### src/rtl/ws2812_pkg.sv
// Shared types, default 50 MHz timing and wire-order helper
// for the WS2812 stream driver.
package ws2812_pkg;

   typedef enum logic [1:0] {
      IDLE  = 2'd0,
      SEND  = 2'd1,
      LATCH = 2'd2
   } state_e;

   localparam int T0H_DEF   = 20;
   localparam int T1H_DEF   = 40;
   localparam int BIT_DEF   = 63;
   localparam int RESET_DEF = 25000;

   // Bit n of an RGB word in wire order: G7..G0, R7..R0, B7..B0.
   function automatic logic wire_bit(
      input logic [23:0] rgb,
      input logic [4:0]  n
   );
      logic [23:0] grb;
      grb = {rgb[15:8], rgb[23:16], rgb[7:0]};
      return grb[5'd23 - n];
   endfunction

endpackage

### src/rtl/ws2812_bit_encoder.sv
// NRZ bit-cell timer: owns the per-bit cycle counter and
// registers the line level for the coming cycle.
module ws2812_bit_encoder
   import ws2812_pkg::*;
#(
   parameter int T0H_CYC = T0H_DEF,
   parameter int T1H_CYC = T1H_DEF,
   parameter int BIT_CYC = BIT_DEF,
   parameter int CW      = 16
) (
   input  logic clk,
   input  logic rst,
   input  logic load_i,
   input  logic adv_i,
   input  logic act_i,
   input  logic bit_i,
   output logic level_o,
   output logic bit_last_o
);

   logic [CW-1:0] cyc_q, cyc_d;
   logic [CW-1:0] thr;
   logic          lvl_d;

   assign bit_last_o = (cyc_q == CW'(BIT_CYC - 1));

   // level is computed for the cycle the counter is about to enter
   always_comb begin
      cyc_d = cyc_q;
      if (load_i) begin
         cyc_d = '0;
      end else if (adv_i) begin
         cyc_d = bit_last_o ? '0 : cyc_q + 1'b1;
      end
      thr   = bit_i ? CW'(T1H_CYC) : CW'(T0H_CYC);
      lvl_d = act_i && (cyc_d < thr);
   end

   always_ff @(posedge clk or posedge rst) begin
      if (rst) begin
         cyc_q   <= '0;
         level_o <= 1'b0;
      end else begin
         cyc_q   <= cyc_d;
         level_o <= lvl_d;
      end
   end

endmodule

### src/rtl/ws2812_stream_driver.sv
// Serialises a frame of RGB words onto a WS2812 data line,
// followed by the latch gap and a done pulse.
module ws2812_stream_driver
   import ws2812_pkg::*;
#(
   parameter int LEDS      = 50,
   parameter int T0H_CYC   = T0H_DEF,
   parameter int T1H_CYC   = T1H_DEF,
   parameter int BIT_CYC   = BIT_DEF,
   parameter int RESET_CYC = RESET_DEF
) (
   input  logic                 clk,
   input  logic                 rst,
   input  logic [24*LEDS-1:0]   led_rgb,
   input  logic                 start,
   output logic                 data_out,
   output logic                 done,
   output logic                 busy
);

   localparam int NBITS = 24 * LEDS;
   localparam int BW    = $clog2(NBITS);
   localparam int CMAX  = (BIT_CYC > RESET_CYC) ? BIT_CYC : RESET_CYC;
   localparam int CW    = $clog2(CMAX);
   localparam logic [BW-1:0] LAST_BIT = BW'(NBITS - 1);
   localparam logic [CW-1:0] LAT_LAST = CW'(RESET_CYC - 1);

   if (!(LEDS >= 1 && T0H_CYC >= 1 && T0H_CYC < T1H_CYC &&
         T1H_CYC < BIT_CYC && RESET_CYC >= 1)) begin : g_bad_params
      $error("ws2812_stream_driver: illegal timing parameters");
   end

   state_e             state_q, state_d;
   logic [NBITS-1:0]   shadow_q, shadow_d;
   logic [BW-1:0]      bit_idx_q, bit_idx_d;
   logic [4:0]         bitn_q, bitn_d;
   logic [CW-1:0]      lat_q, lat_d;
   logic               done_q, done_d;
   logic [23:0]        word_d;
   logic               nxt_bit;
   logic               load;
   logic               send;
   logic               bit_last;
   logic               frame_last;
   logic               lat_last;

   assign send       = (state_q == SEND);
   assign lat_last   = (lat_q == LAT_LAST);
   assign frame_last = send && bit_last && (bit_idx_q == LAST_BIT);
   assign done       = done_q;

   always_ff @(posedge clk or posedge rst) begin
      if (rst) state_q <= LATCH;
      else     state_q <= state_d;
   end

   always_comb begin
      state_d = state_q;
      unique case (state_q)
         IDLE:    if (start)      state_d = SEND;
         SEND:    if (frame_last) state_d = LATCH;
         LATCH:   if (lat_last)   state_d = IDLE;
         default:                 state_d = LATCH;
      endcase
   end

   always_comb begin
      busy   = (state_q != IDLE);
      load   = (state_q == IDLE) && start;
      done_d = (state_q == LATCH) && lat_last;
   end

   // shadow shifts one LED per 24 bits so the active word is always on top
   always_comb begin
      shadow_d  = shadow_q;
      bit_idx_d = bit_idx_q;
      bitn_d    = bitn_q;
      lat_d     = '0;
      if (load) begin
         shadow_d  = led_rgb;
         bit_idx_d = '0;
         bitn_d    = '0;
      end else if (send && bit_last) begin
         bit_idx_d = frame_last ? '0 : bit_idx_q + 1'b1;
         if (bitn_q == 5'd23) begin
            bitn_d   = '0;
            shadow_d = shadow_q << 24;
         end else begin
            bitn_d = bitn_q + 1'b1;
         end
      end
      if (state_q == LATCH && !lat_last) lat_d = lat_q + 1'b1;
      word_d  = shadow_d[NBITS-1 -: 24];
      nxt_bit = wire_bit(word_d, bitn_d);
   end

   always_ff @(posedge clk or posedge rst) begin
      if (rst) begin
         shadow_q  <= '0;
         bit_idx_q <= '0;
         bitn_q    <= '0;
         lat_q     <= '0;
         done_q    <= 1'b0;
      end else begin
         shadow_q  <= shadow_d;
         bit_idx_q <= bit_idx_d;
         bitn_q    <= bitn_d;
         lat_q     <= lat_d;
         done_q    <= done_d;
      end
   end

   ws2812_bit_encoder #(
      .T0H_CYC (T0H_CYC),
      .T1H_CYC (T1H_CYC),
      .BIT_CYC (BIT_CYC),
      .CW      (CW)
   ) u_enc (
      .clk        (clk),
      .rst        (rst),
      .load_i     (load),
      .adv_i      (send),
      .act_i      (state_d == SEND),
      .bit_i      (nxt_bit),
      .level_o    (data_out),
      .bit_last_o (bit_last)
   );

endmodule
### config.mk
export PLATFORM = asap7
export DESIGN_NAME = ws2812_stream_driver
export DESIGN_NICKNAME = d
export VERILOG_FILES = /design/src/rtl/ws2812_pkg.sv /design/src/rtl/ws2812_bit_encoder.sv /design/src/rtl/ws2812_stream_driver.sv
export SDC_FILE = /design/constraint.sdc
export NUM_CORES = 2
export LEC_CHECK = 0
export BUFFER_PORTS_ARGS = -buffer_cell BUFx2_ASAP7_75t_R
export CAP_MARGIN = 20
export CORE_MARGIN = 1.2
export CORE_UTILIZATION = 45
export CORNER = TC
export DETAILED_ROUTE_END_ITERATION = 6
export PLACE_DENSITY = 0.68
export SYNTH_ARGS = -nofsm -noshare
export SYNTH_HDL_FRONTEND = slang
export SYNTH_HIERARCHICAL = 1
export SYNTH_MINIMUM_KEEP_SIZE = 0
export SYNTH_SLANG_ARGS = --single-unit
### constraint.sdc
# times in ps, capacitances in fF
create_clock -name clk -period 13370 [get_ports clk]
set_input_delay 3342.5 -clock clk [delete_from_list [all_inputs] [get_ports clk]]
set_output_delay 3342.5 -clock clk [all_outputs]
set_load 0.5 [all_outputs]
==> out/qor.yml <==
status: "finished, violations left"
violations: "slew limit"
maxClockFrequency_mhz: 257
synthAdderAreaFrac_pct: 0.0152
final_cell_count_no_fill: 8389
wl_per_cell_um: 3.15
routed_via_density: 7.98
grt_pass1_wl_um: 37500
dp_slack_ps: 9389
die_w_um: 46.2
sw_frac_of_total_pct: 28.2
final_layout_size_suffix_gt1_share_pct: 21.3
power.switching_uw: 100
drv_slew: 259
setup_violations: 0
min_from: "shadow_q[1177]"
required_ps: 13486
dieArea_um2: 2140
clk_latency_ps: 100
postCtsHoldBufs: 0
cap_violations: 0
crit_slowest_cell: "BUFx3"
drt_iter0_drc: 2293
fin_setup_tns_ps: 0
cts_resized: 0
htree_levels: 3
critPathKind: "primary input to async pin"
finalWeightedCongestion: 0.617
synth_ff_type: "DFFASRHQNx1"
end_kind: "async pin"
syn_inst: 5812
clockBufferDepth: 3
hp-class: "flip-flop to flip-flop"
portBuffers: 1205
ys_types: 40
peakVddDrop_mv: 0.163
hold_viol_final: 0
post-route-min-period_ps: 3895
cp_top_family: "buffers and inverters"
pwr-share-seq_pct: 44.9
path_clk_slew_ps: 20
yosysSeqAreaShare_pct: 54.8
finalClockSkew_ps: 11.2
crit_path_max_incr_delay_ps: 113
row_count: 161
postCtsSetupBuffers: 0
n_antenna_cell: 0
setup_ws_ps: 9475
dieHeight_um: 46.2
mostFrequentLayoutCell: "AO21x1"
cp.arrival_ps: 4011
grt_pass1_vias: 58700
p_int_uw: 254
avgSynthCellArea_um2: 0.149
max_slew.worst_pin.slew_ps: 372
yosys.area_share.simple_pct: 2.19
vias: 67000
synthArstFlopShare_pct: 100
crit_buf_inv: 8
start_kind: "primary input"
synthXorXnorAreaFrac_pct: 0.302
finalCritPeriodShare_pct: 29.1
synth_comb_area_leader: "compound AO/OA/AOI/OAI gates"
start_util_pct: 45.4
slew_headroom_pct: -16.2
power_density_nw_per_um2: 344
synth-seq-cells: 1250
regArea_um2: 474
cts.sinks: 1250
core_area_um2: 1900
syn_area_um2: 865
crit_path_start: "rst"
leakage_uw: 0.657
grt_start_max_net_pins: 225
area_growth_pct: 19.3
rsz0062_at_grt: "no"
nNetsFinal: 9135
power.share.clock_pct: 28.3
overflow: 0
cts_root_buf: "BUFx16f"
multi_input_area_um2: 303
synth_compound_area_share_pct: 32.5
ys_warn_count: 33
drt_wl_total_um: 26400
layout_common_cells: "1430 x AO21x1, 1250 x DFFASRHQNx1, 1250 x TIEHIx1"
hpwl_um: 18700
r2r_start: "u_enc/cyc_q[7]"
ios: 1206
numCtsBuffers: 71
ant_nets: 0
crit_path_max_fanout: 100
dp.cells: 8254
route.detailed.drc: 0
pwr-share-comb_pct: 26.9
first_pass_iters: 7
cts_tree: "built"
grt_use_total_pct: 14.2
path_cells: "BUFx2 -> INVx4 -> BUFx6f -> BUFx10 -> BUFx24 -> BUFx24 -> BUFx3 -> BUFx3"
nFillCells: 9705
[per-layer routing]
metal | routed length, µm | track usage (%) | up-vias | share of wire, %
M5 | 1920 | 6.36 | 20 | 7.3
M3 | 11600 | 25.8 | 6292 | 44
M7 | 0 | 0 | - | 0
M1 | - | - | 22800 | -
M6 | 1 | 0 | 8 | 0.0038
M2 | 8320 | 31.9 | 36900 | 32
M4 | 4570 | 7.00 | 936 | 17
[logic make-up after synthesis]
group | Yosys count
AOI/OAI and AO/OA | 2649
buffers and inverters | 1688
DFF | 1250
and+or+nand+nor | 206
xor gates and xnor gates | 16
other | 2
adders and majority gates | 1
[synthesized netlist by cell type (all sizes together) (12+ instances only)]
cell          n  share of area [%]
AO22        915                 14
AO221        12               0.20
OR2          14               0.14
INV        1224                6.2
NOR2         26               0.26
AND3         50               0.52
OR4          16               0.19
OA211       249                3.4
DFFASRHQN  1250                 55
AOI21        15               0.20
AO21       1430                 14
BUF         464                4.0
OR3          35               0.36
NAND2        33               0.33
AND2         13               0.13
[layout make-up]
class                           instances  share of cell area (%)
Clock buffer                          101                    3.38
Clock inverter                         26                   0.268
Inverter                             1224                    5.21
Multi-Input combinational cell       2872                    29.4
Sequential cell                      1250                    45.9
Tap cell                              403                    1.14
Tie cell                             1250                    5.30
Timing Repair Buffer                 1263                    9.42
[through the flow]
step	hold WS [ps]	area [µm²]	utilization (%)	total power, µW
floorplan	55.3	920	-	243
global placement	57.9	991	52.1	253
detailed placement	58.2	991	52.1	255
CTS	57.9	1030	54.0	354
global route	59.1	1030	54.2	365
finish	57.7	1030	54.2	355
[state kept, by name (all words and copies together) (netlist names)]
| register | flops |
|---|---|
| state_q | 2 |
| lat_q | 15 |
| done | 1 |
| u_enc/cyc_q | 15 |
| u_enc/level_o | 1 |
| shadow_q | 1200 |
| bit_idx_q | 11 |
| bitn_q | 5 |
[worst paths after layout]
path / slack (ps) / depth (start not counted) / endpoint
min in group asynchronous: 3266 / 2 / lat_q[12]
min reg2reg: 58 / 1 / shadow_q[1177]
max reg2reg: 12569 / 15 / u_enc/level_o
max: 9475 / 8 / shadow_q[916]
min: 58 / 1 / shadow_q[1177]
max in group clk: 9525 / 9 / shadow_q[502]
[power by group through the flow]
stage                     Clock [µW]  Combinational, µW  Sequential (µW)
after global routing             104                100              161
after CTS                        100               94.1              159
after detailed placement           0               93.4              162
after floorplan                    0               77.2              166
final                            100               95.4              159
after global placement             0               92.2              161
Note: power is estimated with default switching activity, not from simulation.
